**src/rtl/prng_word_collector.sv**
```systemverilog
// prng_word_collector: packs the LFSR serial bit stream MSB-first into words and queues them.
// Optional stuck-stream monitor is compiled in with `define PRNG_STUCK_DETECT_EN.
module prng_word_collector #(
    parameter int WORD_W     = 8,
    parameter int FIFO_DEPTH = 4,
    parameter int STUCK_LEN  = 16
) (
    input  logic              CLK,
    input  logic              BTN_N,
    input  logic              bit_in,
    input  logic              bit_en,
    output logic [WORD_W-1:0] out_data,
    output logic              out_valid,
    input  logic              out_ready,
    output logic              overflow,
    output logic [15:0]       word_cnt,
    output logic              stuck
);

    localparam int CNT_W = $clog2(WORD_W);
    localparam int AW    = $clog2(FIFO_DEPTH);
    localparam int PW    = AW + 1;
    localparam logic [CNT_W-1:0] LAST_BIT = CNT_W'(WORD_W - 1);

    if (WORD_W < 2 || FIFO_DEPTH < 2 || STUCK_LEN < 1 ||
        (FIFO_DEPTH & (FIFO_DEPTH - 1)) != 0) begin : g_bad_params
        $error("prng_word_collector: illegal parameter set");
    end

    // Only the WORD_W-1 oldest bits need storing; the newest bit comes from bit_in.
    logic [WORD_W-2:0] part;
    logic [CNT_W-1:0]  bit_cnt;
    logic [WORD_W-1:0] word;
    logic              word_done;

    logic [WORD_W-1:0] mem [FIFO_DEPTH];
    logic [PW-1:0]     wr_ptr;
    logic [PW-1:0]     rd_ptr;
    logic              empty;
    logic              full;
    logic              pop;
    logic              push;

    assign word      = {part, bit_in};
    assign word_done = bit_en && (bit_cnt == LAST_BIT);

    assign empty = (wr_ptr == rd_ptr);
    assign full  = (wr_ptr[AW-1:0] == rd_ptr[AW-1:0]) &&
                   (wr_ptr[AW] != rd_ptr[AW]);

    assign out_valid = !empty;
    assign pop       = out_valid && out_ready;
    // A full FIFO still takes the new word when the head leaves on the same edge.
    assign push      = word_done && (!full || pop);
    assign out_data  = empty ? '0 : mem[rd_ptr[AW-1:0]];

    // Shift accepted bits in and count them; counter wraps to 0 on the completing bit.
    always_ff @(posedge CLK or negedge BTN_N) begin
        if (!BTN_N) begin
            part    <= '0;
            bit_cnt <= '0;
        end else if (bit_en) begin
            part    <= word[WORD_W-2:0];
            bit_cnt <= word_done ? '0 : bit_cnt + 1'b1;
        end
    end

    // Word storage; contents are don't-care until written, so no reset.
    always_ff @(posedge CLK) begin
        if (push) begin
            mem[wr_ptr[AW-1:0]] <= word;
        end
    end

    // FIFO pointers, delivered-word counter and sticky drop flag.
    always_ff @(posedge CLK or negedge BTN_N) begin
        if (!BTN_N) begin
            wr_ptr   <= '0;
            rd_ptr   <= '0;
            word_cnt <= '0;
            overflow <= 1'b0;
        end else begin
            if (push) begin
                wr_ptr   <= wr_ptr + 1'b1;
                word_cnt <= word_cnt + 16'd1;
            end
            if (pop) begin
                rd_ptr <= rd_ptr + 1'b1;
            end
            if (word_done && !push) begin
                overflow <= 1'b1;
            end
        end
    end

`ifdef PRNG_STUCK_DETECT_EN
    localparam int RW = $clog2(STUCK_LEN + 1);
    localparam logic [RW-1:0] RUN_MAX = RW'(STUCK_LEN);

    logic [RW-1:0] run_len;
    logic [RW-1:0] run_next;
    logic          last_bit;

    // Next run length: restart at 1 on a new value, saturate at RUN_MAX.
    always_comb begin
        run_next = RW'(1);
        if (run_len != '0 && bit_in == last_bit) begin
            run_next = (run_len == RUN_MAX) ? RUN_MAX : run_len + 1'b1;
        end
    end

    // Track the run of identical accepted bits and flag a stuck generator.
    always_ff @(posedge CLK or negedge BTN_N) begin
        if (!BTN_N) begin
            run_len  <= '0;
            last_bit <= 1'b0;
            stuck    <= 1'b0;
        end else if (bit_en) begin
            run_len  <= run_next;
            last_bit <= bit_in;
            stuck    <= (run_next == RUN_MAX);
        end
    end
`else
    assign stuck = 1'b0;
`endif

endmodule
```
**config.mk**
```make
export PLATFORM = ihp-sg13g2
export DESIGN_NAME = prng_word_collector
export DESIGN_NICKNAME = d
export VERILOG_FILES = /design/src/rtl/prng_word_collector.sv
export SDC_FILE = /design/constraint.sdc
export NUM_CORES = 1
export LEC_CHECK = 0
export BUFFER_PORTS_ARGS = -buffer_cell sg13g2_buf_2
export CORE_UTILIZATION = 62
export DETAILED_ROUTE_END_ITERATION = 10
export PLACE_DENSITY_LB_ADDON = 0.12
export SLEW_MARGIN = 30
export SYNTH_ARGS = -nofsm -noshare
export SYNTH_HDL_FRONTEND = slang
export SYNTH_SLANG_ARGS = --single-unit
```
**constraint.sdc**
```tcl
create_clock -name CLK -period 1.89 [get_ports CLK]
set_input_delay 0.0945 -clock CLK [delete_from_list [all_inputs] [get_ports CLK]]
set_output_delay 0.0945 -clock CLK [all_outputs]
set_load 0.05 [all_outputs]
```
# After elaboration in Yosys (flattened, before gate mapping)

Memory sizes are Yosys's and may differ from the RTL's.
Cells that the tools add are included.
Widths: inputs -> output; s select.

Add/sub/neg operators: 4
Equal/unequal tests: 4
Multiplexer cells: 4
Reduce and logical (&&, ||, !) cells: 9

Operators with widths:

| operator              | count |
|---|---|
| $add 16x1->16 const B | 1 |
| $add 3x1->3 const B   | 3 |
| $mux 8                | 1 |
| $logic_and 1x1->1     | 5 |
| $eq 3x3->1            | 1 |
| $eq 3x3->1 const B    | 1 |
| $logic_not 1->1       | 3 |
| $mux 3                | 1 |
| $eq 2x2->1            | 1 |
| $mux 1                | 2 |
| $logic_or 1x1->1      | 1 |
| $ne 1x1->1            | 1 |

Bits in registers: 33
Bits in writable memories: 32
Output and inout bits: 27
Word-level logic and storage cells: 28
Memories kept: 1

Memory list:

| name | depth | bits a word | read ports | clocked after Yosys merged registers in | wr ports | line | text |
|---|---|---|---|---|---|---|---|
| mem  | 4     | 8           | 1          | 0                                       | 1        | 36   | `logic [WORD_W-1:0] mem [FIFO_DEPTH];` |

# Logic depth before layout (Yosys ltp)

Gate-level depths: netlist (run 1).

Word-level depth: 7
Gate-level depth with buffers: 7
Gate-level depth less buffers: 4

# Least setup slack after synthesis (run 1)

Ideal clock, no wire load.

Path type: reg-to-reg
Start: register wr_ptr[1]
End: memory mem[0][0]
Data arrival time: 1105 ps
Data required time: 1768 ps
Slack: 663 ps
Stages on the path, launching flop included: 7
Path buffers: 2
Cells stage by stage: dfrbpq_1 -> xnor2_1 -> and4_1 -> buf_4 -> buf_8 -> nor4_2 -> mux2_1

Cells in the longest elaborated chain, start to end: 7
Elaborated cells on any way between the ends: 10

Ends and longest elaborated chain:

| element                                                     | line   | text |
|---|---|---|
| start: declaration                                          | 37     | `logic [PW-1:0] wr_ptr;` |
| start signal: assignment                                    | 84     | `wr_ptr <= wr_ptr + 1'b1;` |
| $eq 3x3->1 / $eq 2x2->1 (equally long branches)             | 47, 48 |  |
| $logic_not 1->1 / $logic_and 1x1->1 (equally long branches) | 51, 48 |  |
| $logic_and 1x1->1 / $logic_not 1->1 (equally long branches) | 52, 54 |  |
| $logic_or 1x1->1                                            | 54     | `assign push = word_done && (!full \|\| pop);` |
| $logic_and 1x1->1                                           | 54     |  |
| $mux 1                                                      | 70     | `if (push) begin` |
| $mux 1 (implied by the code)                                | 71     | `mem[wr_ptr[AW-1:0]] <= word;` |
| end: declaration                                            | 36     |  |

Parallel ways exist; a longest one is shown, timed or not.

# Final worst setup path (run 1)

Start: register rd_ptr[0]
End: output port out_data[4]

Cells in the longest elaborated chain, start to end: 2
Elaborated cells on any way between the ends: 3

Ends and longest elaborated chain:

| element                                          | line | text |
|---|---|---|
| start: declaration                               | 38   | `logic [PW-1:0] rd_ptr;` |
| start signal: assignment                         | 88   | `rd_ptr <= rd_ptr + 1'b1;` |
| $mem_v2 4x8 / $eq 3x3->1 (equally long branches) | n/a  |  |
| $mux 8 *                                         | 55   | `assign out_data = empty ? '0 : mem[rd_ptr[AW-1:0]];` |
| end: declaration                                 | 12   | `output logic [WORD_W-1:0] out_data,` |

Mark *: on every way between the ends. The rest lies on a longest branch, timed or not.

==> results.py, run 1 <==
metrics = {
    "timing": {
        "finClkSkew_ns": 0.002718,
        "timing.final.crit_share_pct": 87.37,
        "rsz0062_at_grt": "false",
        "fmax_mhz": 605.6,
        "setup_viol_count_final": 0,
        "tightestPinTransition_ns": 0.6989,
        "drv_fanout": 1,
        "finalSetupTns_ns": 0,
        "hold_viol_final": 0,
        "hold_ws_ns": 0.2761,
        "relSlewSlack_pct": 72.13,
        "worst_slack_ns": 0.2387,
        "fin_crit_ns": 1.651,
        "slew_viol_final": 0,
    },
    "hold_path": {
        "hold_end": "word_cnt[15]",
        "worstHoldPathCells": 1,
        "hold_class": "register to register",
        "hp-start": "word_cnt[15]",
    },
    "clock_tree": {
        "clockBufferDepth": 2,
        "h-tree-depth": 4,
        "clk_latency_ns": 0.33,
        "cts.sinks": 65,
        "cts_tree": "built",
        "clk_pin_slew_ns": 0.03,
        "cts_setup_buffers": 0,
        "cts_resized": 0,
        "clockRootBuffer": "buf_4",
        "cts_buffers": 17,
    },
    "run": {
        "max_cap_violations": 0,
    },
    "placement": {
        "gp_congestion": 0.4553,
        "port-buffer-count": 30,
        "place_area_um2": 5799,
        "pre_cts_ws_ns": 0.3212,
        "hpwlAfterDp_um": 5580,
    },
    "finish": {
        "register_area_um2": 3184,
        "drive_gt1_share_pct": 15.92,
        "syn_to_final_growth_pct": 19.50,
        "final_area_um2": 6338,
        "final_util_pct": 75.80,
        "antenna_cells": 0,
        "multiInputGateArea_um2": 1945,
        "nFillCells": 323,
        "finalNetCount": 306,
    },
    "drt": {
        "drtPass1Iterations": 4,
        "wl_metal2_um": 4345,
        "ant_nets": 0,
        "drc_errors": 0,
        "drt-initial-drc-count": 77,
        "metal3_length_um": 3552,
        "dr_wl_metal4_um": 10,
        "wl_per_cell_um": 25.18,
        "vias_per_cell": 5.634,
        "wl_um": 7908,
        "dr_total_vias": 1769,
    },
    "worst_setup_path": {
        "r2r_end": "mem[2][5]",
        "start_kind": "register",
        "required_ns": 1.80,
        "worst_r2r_path_depth": 3,
        "crit_buf_inv": 2,
        "cp_max_fo": 8,
        "cp_slowest_cell": "nand3b_1",
        "critPathCaptureType": "primary output",
        "r2r_setup_slack_ns": 0.30,
        "path_class": "register to primary output",
        "cp_slowest_stage_delay_ns": 0.34,
        "cp.arrival_ns": 1.56,
        "reg2reg_from": "bit_cnt[1]",
        "crit_chain": "xnor2_1, nand3b_1, buf_1, and2_1, buf_2",
        "crit_family": "simple AND/OR/NAND/NOR gates",
    },
    "power": {
        "p_int_mw": 3.769,
        "ir_drop_mv": 6.032,
        "p_comb_share_pct": 26.2,
        "p_switching_mw": 1.327,
        "switching_share_pct": 26.03,
        "p_seq_share_pct": 53.0,
        "p_leak_nw": 171.9,
        "cellPowerDensity_nw_per_um2": 804.0,
        "clkPwrFrac_pct": 20.8,
    },
    "yosys": {
        "yosysTopAreaCell": "dfrbpq_1",
        "yosysSeqAreaShare_pct": 60.04,
        "ys_ff_latch": 65,
        "synth_most_common_cell": "dfrbpq_1",
        "synth_area_leaders": "dfrbpq_1, mux2_1, mux4_1, xnor2_1, xor2_1",
        "yosys_warnings": 1,
        "synth_common_cells": "dfrbpq_1, mux2_1, xnor2_1",
        "synthDistinctLibCells": 25,
        "syn_area_um2": 5303,
        "synth.avg_cell_area_um2": 24.78,
        "synth_top_area_share_pct": 60.04,
        "syn_inst": 214,
        "ys.flop_type": "dfrbpq_1",
    },
    "die": {
        "die_width_um": 127.5,
        "ios": 32,
        "n_tap_cell": 0,
        "die_h_um": 127.5,
        "core_area_um2": 8361,
        "die_area_um2": 16250,
        "rows": 24,
        "start_util_pct": 63.43,
    },
    "grt": {
        "antenna_found_initial": 0,
        "grt_max_degree": 17,
        "grt_pass1_vias": 1998,
        "grt_pass1_wl_um": 12740,
        "grt-ovfl-total": 0,
        "grt_usage_pct": 7.334,
    },
    "run_status": {
        "outcome": "finished with violations",
        "failed_checks": "fanout limit",
    },
}
[cell type report]
class	instances	area share (%)
flip-flops and latches	65	50.24
repair buffers	49	7.043
multi-input cells	126	30.69
tie cells	33	3.779
inverters	9	0.7730
clock buffers	17	6.184
clock inverters	15	1.288
[through the flow]
| stage | total power, mW | std cells |
|---|---|---|
| 2_1_floorplan | 3.729 | 245 |
| 3_3_place_gp | 4.034 | 278 |
| 3_5_place_dp | 4.065 | 278 |
| 4_1_cts | 5.134 | 313 |
| 5_1_grt | 5.325 | 314 |
| 6_report | 5.096 | 314 |
[placed cells by master, fill, tap and decap left out, drive strengths merged, types with 2 or more instances in the layout]
cell type,n
dfrbpq,65
buf,62
mux2,39
tiehi,32
inv,24
xnor2,15
xor2,13
nor4,10
nor3,9
mux4,8
and2,8
nand2,6
nand4,5
nand3,4
dlygate4sd3,4
nor2,2
nand2b,2
[how the worst max path moves through the flow]
stage	slack, ns	cells past startpoint	endpoint	from
final	0.24	5	out_data[4]	rd_ptr[0]
after global routing	0.06	5	out_data[3]	rd_ptr[0]
after CTS	0.19	5	out_data[3]	rd_ptr[0]
after detailed placement	0.32	3	mem[2][5]	bit_cnt[1]
after global placement	0.36	7	word_cnt[13]	rd_ptr[0]
after floorplan	0.66	6	mem[0][0]	wr_ptr[1]
[registers in the layout, summed over array words and instances (netlist names)]
signal,flops
part,7
rd_ptr,3
wr_ptr,3
overflow,1
word_cnt,16
mem,32
bit_cnt,3
[kinds of logic after synthesis]
group                  count (synthesis)  share of synthesized area [%]
XOR/XNOR                              28                          7.663
flip-flops                            65                          60.04
other                                  2                         0.2737
multiplexers                          47                          19.09
buffers and inverters                 21                          3.011
AND/OR/NAND/NOR                       51                          9.921
[metal layers]
metal / vias to the layer above / GRT usage, % / share of wire (%)
Metal5: - / 0 / 0
Metal4: 0 / 0 / 0.13
Metal3: 6 / 11.80 / 45
Metal2: 795 / 18.29 / 55
Metal1: 968 / - / -
[timing repair]
item	in CTS	in global routing
hold buffers	3	1
endpoints found under the setup margin	0	0
hold endpoints to repair	10	3
[power by group through the flow]
stage | sequential [mW] | combinational, mW | clock, mW
finish | 2.70 | 1.34 | 1.06
global route | 2.75 | 1.44 | 1.14
CTS | 2.71 | 1.35 | 1.07
detailed placement | 2.72 | 1.34 | 0
global placement | 2.72 | 1.32 | 0
floorplan | 2.73 | 0.999 | 0
[worst register-to-register path: stages, from the launching register on]
cell and delay, ns:
dfrbpq_1 0.21, nand4_1 0.32, nor4_2 0.66, mux2_1 0.29
No activity file was read; power rests on OpenSTA's default activity.
==> run 2: changes to the inputs <==
--- a/config.mk
+++ b/config.mk
@@ -6,6 +6,7 @@
 export NUM_CORES = 1
 export LEC_CHECK = 0
 export BUFFER_PORTS_ARGS = -buffer_cell sg13g2_buf_2
+export CAP_MARGIN = 5
 export CORE_UTILIZATION = 62
 export DETAILED_ROUTE_END_ITERATION = 10
 export PLACE_DENSITY_LB_ADDON = 0.12
==> constraint.sdc (replaced) <==
create_clock -name CLK -period 1.89 [get_ports CLK]
set_input_delay 0 -clock CLK [delete_from_list [all_inputs] [get_ports CLK]]
set_output_delay 0 -clock CLK [all_outputs]
set_load 0.05 [all_outputs]
==> run 2 against run 1 <==
  * The flow still finishes with violations (fanout limit)
  * Non-clock buffer count grew 1
  * Hold slack lost 0.018 ns
  * Wire length shrank 4.8%
  * Count of clock-buffer cells in the layout is the same
  * Clock power is essentially flat
  * Critical path depth is the same
  * Largest power group unchanged
  * Via count shrank 2.0%
  * Sequential share of layout area shrank 0.057 points
==> results.py, run 2 (same netlist as run 1, synthesis figures left out) <==
metrics = {
    "timing": {
        "timing.final.crit_share_pct": 82.45,
        "hold_viol_final": 0,
        "drv_fanout": 1,
        "fin_crit_ns": 1.558,
        "rsz0062_at_grt": "false",
        "slew_viol_final": 0,
        "setup_viol_count_final": 0,
        "worst_slack_ns": 0.3317,
        "fmax_mhz": 641.7,
        "relSlewSlack_pct": 73.37,
        "tightestPinTransition_ns": 0.6678,
        "finClkSkew_ns": 0.004851,
        "finalSetupTns_ns": 0,
    },
    "run_status": {
        "outcome": "finished with violations",
        "failed_checks": "fanout limit",
    },
    "worst_setup_path": {
        "r2r_end": "mem[2][0]",
        "start_kind": "register",
        "critPathCaptureType": "primary output",
        "cp_slowest_stage_delay_ns": 0.30,
        "reg2reg_from": "bit_cnt[0]",
        "crit_family": "buffers and inverters",
        "r2r_setup_slack_ns": 0.36,
        "crit_chain": "buf_1, buf_1, mux4_1, and2_1, buf_2",
        "worst_r2r_path_depth": 3,
        "critical_path_depth": 5,
        "cp_slowest_cell": "buf_1",
        "cp_common_cell": "buf_1",
        "required_ns": 1.89,
        "cp.arrival_ns": 1.56,
        "path_class": "register to primary output",
        "crit_buf_inv": 3,
        "cp_max_fo": 7,
    },
    "die": {
        "die_area_um2": 16250,
        "n_tap_cell": 0,
        "start_util_pct": 63.43,
        "rows": 24,
        "core_area_um2": 8361,
        "die_h_um": 127.5,
        "die_width_um": 127.5,
        "ios": 32,
    },
    "power": {
        "cellPowerDensity_nw_per_um2": 801.7,
        "ir_drop_mv": 5.885,
        "fin_total_pwr_mw": 5.087,
        "p_leak_nw": 172.4,
    },
    "drt": {
        "drc_errors": 0,
        "drtPass1Iterations": 4,
        "ant_nets": 0,
        "wl_um": 7531,
        "highest_layer": "Metal4",
        "drt-initial-drc-count": 72,
        "wl_metal2_um": 4059,
        "wl_per_cell_um": 23.91,
        "metal3_length_um": 3442,
        "vias_per_cell": 5.502,
        "dr_wl_metal4_um": 29,
        "dr_total_vias": 1733,
    },
    "grt": {
        "grt_max_degree": 17,
        "grt_pass1_vias": 1880,
        "grt_pass1_wl_um": 12150,
        "grt_usage_pct": 6.952,
        "grt-ovfl-total": 0,
        "antenna_found_initial": 0,
    },
    "clock_tree": {
        "clockBufferDepth": 2,
        "clockRootBuffer": "buf_4",
        "cts_tree": "built",
        "cts_hold_buf": 4,
        "cts.sinks": 65,
        "cts_buffers": 17,
        "cts_setup_buffers": 0,
        "clk_latency_ns": 0.33,
        "clk_pin_slew_ns": 0.03,
        "cts_resized": 0,
        "h-tree-depth": 4,
    },
    "placement": {
        "hpwlAfterDp_um": 5385,
        "gp_congestion": 0.4557,
        "placedCellCount": 279,
        "port-buffer-count": 30,
        "pre_cts_ws_ns": 0.3839,
    },
    "run": {
        "max_cap_violations": 0,
    },
    "finish": {
        "syn_to_final_growth_pct": 19.64,
        "largest_register_ffs": 32,
        "mostFrequentLayoutCells": "dfrbpq_1, mux2_1, tiehi",
        "antenna_cells": 0,
        "finalNetCount": 307,
        "fin_cells": 315,
        "drive_gt1_share_pct": 15.87,
        "layout_commonest_cell": "dfrbpq_1",
    },
    "hold_path": {
        "hold_class": "input port to asynchronous set/reset pin",
    },
}
run 2: power by group:
part | total [mW] | internal (mW) | switching (mW)
clock | 1.05 | 0.661 | 0.394
sequential | 2.69 | 2.47 | 0.215
combinational | 1.35 | 0.639 | 0.706
total | 5.09 | 3.77 | 1.31
run 2: cell type report:
type | instances | area, um2
sequential | 65 | 3184
inverter | 9 | 48.99
fill | 319 | 2016
tie | 33 | 239.5
clock inverter | 15 | 81.65
timing repair buffer | 50 | 453.6
multi-input combinational | 126 | 1945
clock buffer | 17 | 391.9
run 2: worst max-delay path by stage:
| stage | end | startpoint | slack (ns) |
|---|---|---|---|
| after floorplan | mem[0][0] | wr_ptr[1] | 0.66 |
| after global placement | mem[2][1] | bit_cnt[0] | 0.37 |
| after detailed placement | mem[2][7] | bit_cnt[0] | 0.38 |
| after CTS | out_data[5] | rd_ptr[0] | 0.31 |
| after global routing | out_data[2] | rd_ptr[1] | 0.22 |
| final | out_data[5] | rd_ptr[0] | 0.33 |
run 2: metrics by stage:
| step | cell area, um2 | util (%) | hold WS, ns |
|---|---|---|---|
| floorplan | 5528 | - | 0.09701 |
| global placement | 5806 | 69.44 | 0.2181 |
| detailed placement | 5806 | 69.44 | 0.2248 |
| CTS | 6345 | 75.89 | 0.2473 |
| global route | 6345 | 75.89 | 0.2486 |
| finish | 6345 | 75.89 | 0.2581 |
run 2: metal layers:
layer	vias up	global-route usage, %
Metal4	0	0
Metal2	755	17.20
Metal5	-	0
Metal1	969	-
Metal3	9	11.28
==> run 3: changes to the inputs <==
--- a/config.mk
+++ b/config.mk
@@ -7,7 +7,7 @@
 export LEC_CHECK = 0
 export BUFFER_PORTS_ARGS = -buffer_cell sg13g2_buf_2
 export CAP_MARGIN = 5
-export CORE_UTILIZATION = 62
+export CORE_UTILIZATION = 52
 export DETAILED_ROUTE_END_ITERATION = 10
 export PLACE_DENSITY_LB_ADDON = 0.12
 export SLEW_MARGIN = 30
==> constraint.sdc (replaced) <==
create_clock -name CLK -period 1.25 [get_ports CLK]
set_input_delay 0 -clock CLK [delete_from_list [all_inputs] [get_ports CLK]]
set_output_delay 0 -clock CLK [all_outputs]
set_load 0.05 [all_outputs]
==> run 3 against run 2 <==
  * The flow still finishes with violations (fanout limit)
  * Combinational power increased by 81%
  * Clock power increased by 53%
  * Die area increased by 14%
  * Setup slack got worse by 0.30 ns
  * Sequential power increased by 50%
  * Count of clock-buffer cells in the layout unchanged
  * Final area increased by 4.9%
  * Largest cell class unchanged
==> results.py, run 3 (same netlist as run 1, synthesis figures left out) <==
metrics = {
    "drt": {
        "wl_um": 8101,
        "ant_nets": 0,
        "drtPass1Iterations": 4,
        "drc_errors": 0,
        "wl_per_cell_um": 24.55,
        "vias_per_cell": 5.539,
        "drt-initial-drc-count": 107,
        "dr_total_vias": 1828,
    },
    "worst_setup_path": {
        "crit_buf_inv": 1,
        "crit_start": "rd_ptr[0]",
        "critPathCaptureType": "register",
        "cp_slowest_cell": "buf_1",
        "reg2reg_from": "rd_ptr[0]",
        "r2r_end": "mem[3][4]",
        "cp.arrival_ns": 1.43,
        "crit_end": "mem[3][4]",
        "worst_r2r_path_depth": 5,
        "path_class": "register to register",
        "crit_chain": "xnor2_1, and4_1, nor4_1, buf_1, mux2_1",
        "required_ns": 1.47,
        "cp_max_fo": 6,
        "critical_path_depth": 5,
        "cp_slowest_stage_delay_ns": 0.22,
        "crit_family": "simple AND/OR/NAND/NOR gates",
        "r2r_setup_slack_ns": 0.03,
        "start_kind": "register",
    },
    "clock_tree": {
        "cts_buffers": 17,
        "clk_latency_ns": 0.33,
        "h-tree-depth": 4,
        "cts_tree": "built",
        "cts.sinks": 65,
        "clk_pin_slew_ns": 0.03,
        "clockBufferDepth": 2,
        "clockRootBuffer": "buf_4",
    },
    "grt": {
        "grt_usage_pct": 6.483,
        "grt_max_degree": 17,
        "grt_pass1_vias": 1978,
        "grt-ovfl-total": 0,
        "grt_pass1_wl_um": 12720,
        "antenna_found_initial": 0,
    },
    "placement": {
        "port-buffer-count": 30,
        "pre_cts_ws_ns": 0.06001,
        "placedCellCount": 291,
        "hpwlAfterDp_um": 5620,
        "gp_congestion": 0.4548,
    },
    "finish": {
        "antenna_cells": 0,
        "mostFrequentLayoutCells": "dfrbpq_1, mux2_1, tiehi",
        "syn_to_final_growth_pct": 25.45,
        "largest_register_ffs": 32,
        "multiInputGateArea_um2": 1978,
        "register_area_um2": 3184,
        "layout_commonest_cell": "dfrbpq_1",
        "fin_cells": 330,
        "finalNetCount": 322,
        "drive_gt1_share_pct": 20.61,
        "nFillCells": 460,
    },
    "timing": {
        "slew_viol_final": 0,
        "finClkSkew_ns": 0.003237,
        "fin_crit_ns": 1.217,
        "rsz0062_at_grt": "true",
        "timing.final.crit_share_pct": 97.37,
        "relSlewSlack_pct": 89.67,
        "setup_viol_count_final": 0,
        "finalSetupTns_ns": 0,
        "fmax_mhz": 821.6,
        "hold_viol_final": 0,
        "drv_fanout": 1,
        "tightestPinTransition_ns": 0.2591,
        "hold_ws_ns": 0.2461,
        "worst_slack_ns": 0.03289,
    },
    "power": {
        "p_switching_mw": 2.067,
        "p_leak_nw": 244.2,
        "cellPowerDensity_nw_per_um2": 1216,
        "p_comb_share_pct": 30.3,
        "p_seq_share_pct": 49.8,
        "switching_share_pct": 25.55,
        "p_int_mw": 6.022,
        "clkPwrFrac_pct": 19.9,
        "ir_drop_mv": 10.04,
        "fin_total_pwr_mw": 8.090,
    },
    "die": {
        "die_width_um": 136.0,
        "ios": 32,
        "die_h_um": 136.0,
        "n_tap_cell": 0,
        "die_area_um2": 18490,
        "core_area_um2": 9859,
        "start_util_pct": 53.79,
        "rows": 26,
    },
    "run_status": {
        "outcome": "finished with violations",
        "failed_checks": "fanout limit",
    },
    "hold_path": {
        "hold_class": "input port to register",
    },
    "run": {
        "max_cap_violations": 0,
    },
}
run 3: changes by cell type in the layout (fill, tap and decap cells not counted):
cell    previous run  this run
buf_8             16        23
buf_2             30        31
nor4_2             3         6
nor4_1             7         4
buf_4              1         8
run 3: worst min-delay path by stage:
stage              start    endpoint  slack, ns  depth (start not counted)
2_1_floorplan      BTN_N  bit_cnt[0]        0.1                          0
3_3_place_gp   out_ready   rd_ptr[0]       0.21                          3
3_5_place_dp      bit_en  bit_cnt[1]       0.21                          3
4_1_cts           bit_en  bit_cnt[1]       0.24                          4
5_1_grt        out_ready   rd_ptr[0]       0.23                          4
6_report          bit_en  bit_cnt[1]       0.25                          4
run 3: metal layers:
| layer | up-vias | GRT usage, % | wire length (um) |
|---|---|---|---|
| Metal1 | 997 | - | - |
| Metal2 | 814 | 17.29 | 4623 |
| Metal3 | 17 | 9.510 | 3412 |
| Metal4 | 0 | 0.05092 | 65 |
| Metal5 | - | 0 | 0 |
run 3: power groups by stage:
stage	logic [mW]	registers, mW	clock network (mW)
global placement	2.11	4.06	0
global route	2.62	4.10	1.74
CTS	2.21	4.04	1.64
finish	2.45	4.03	1.61
floorplan	1.51	4.13	0
detailed placement	2.13	4.07	0
run 3: worst register-to-register path, stage by stage (launching register included):
cell	delay, ns
dfrbpq_1	0.20
xnor2_1	0.12
and4_1	0.17
nor4_1	0.20
buf_1	0.22
mux2_1	0.20
run 3: area by class of cell:
class                           instances  share of cell area [%]
Multi-Input combinational cell        126                   29.72
Tie cell                               33                   3.600
Clock inverter                         15                   1.227
Clock buffer                           17                   5.890
Inverter                                9                  0.7363
Sequential cell                        65                   47.86
Timing Repair Buffer                   65                   10.96
run 3: what timing repair did:
| item | 4_1_cts | 5_1_grt |
|---|---|---|
| endpoints found under the hold margin | 12 | 0 |
| hold buffers | 4 | 0 |
| setup buffers | 2 | 1 |
| pin swaps | 1 | 3 |
| gates resized for setup | 5 | 25 |
| endpoints found under the setup margin | 9 | 22 |
run 3: metrics by stage:
step	util, %	instance area [um2]
after global routing	67.48	6653
after global placement	60.01	5917
after detailed placement	60.01	5917
after CTS	65.83	6490
final	67.48	6653
after floorplan	-	5528
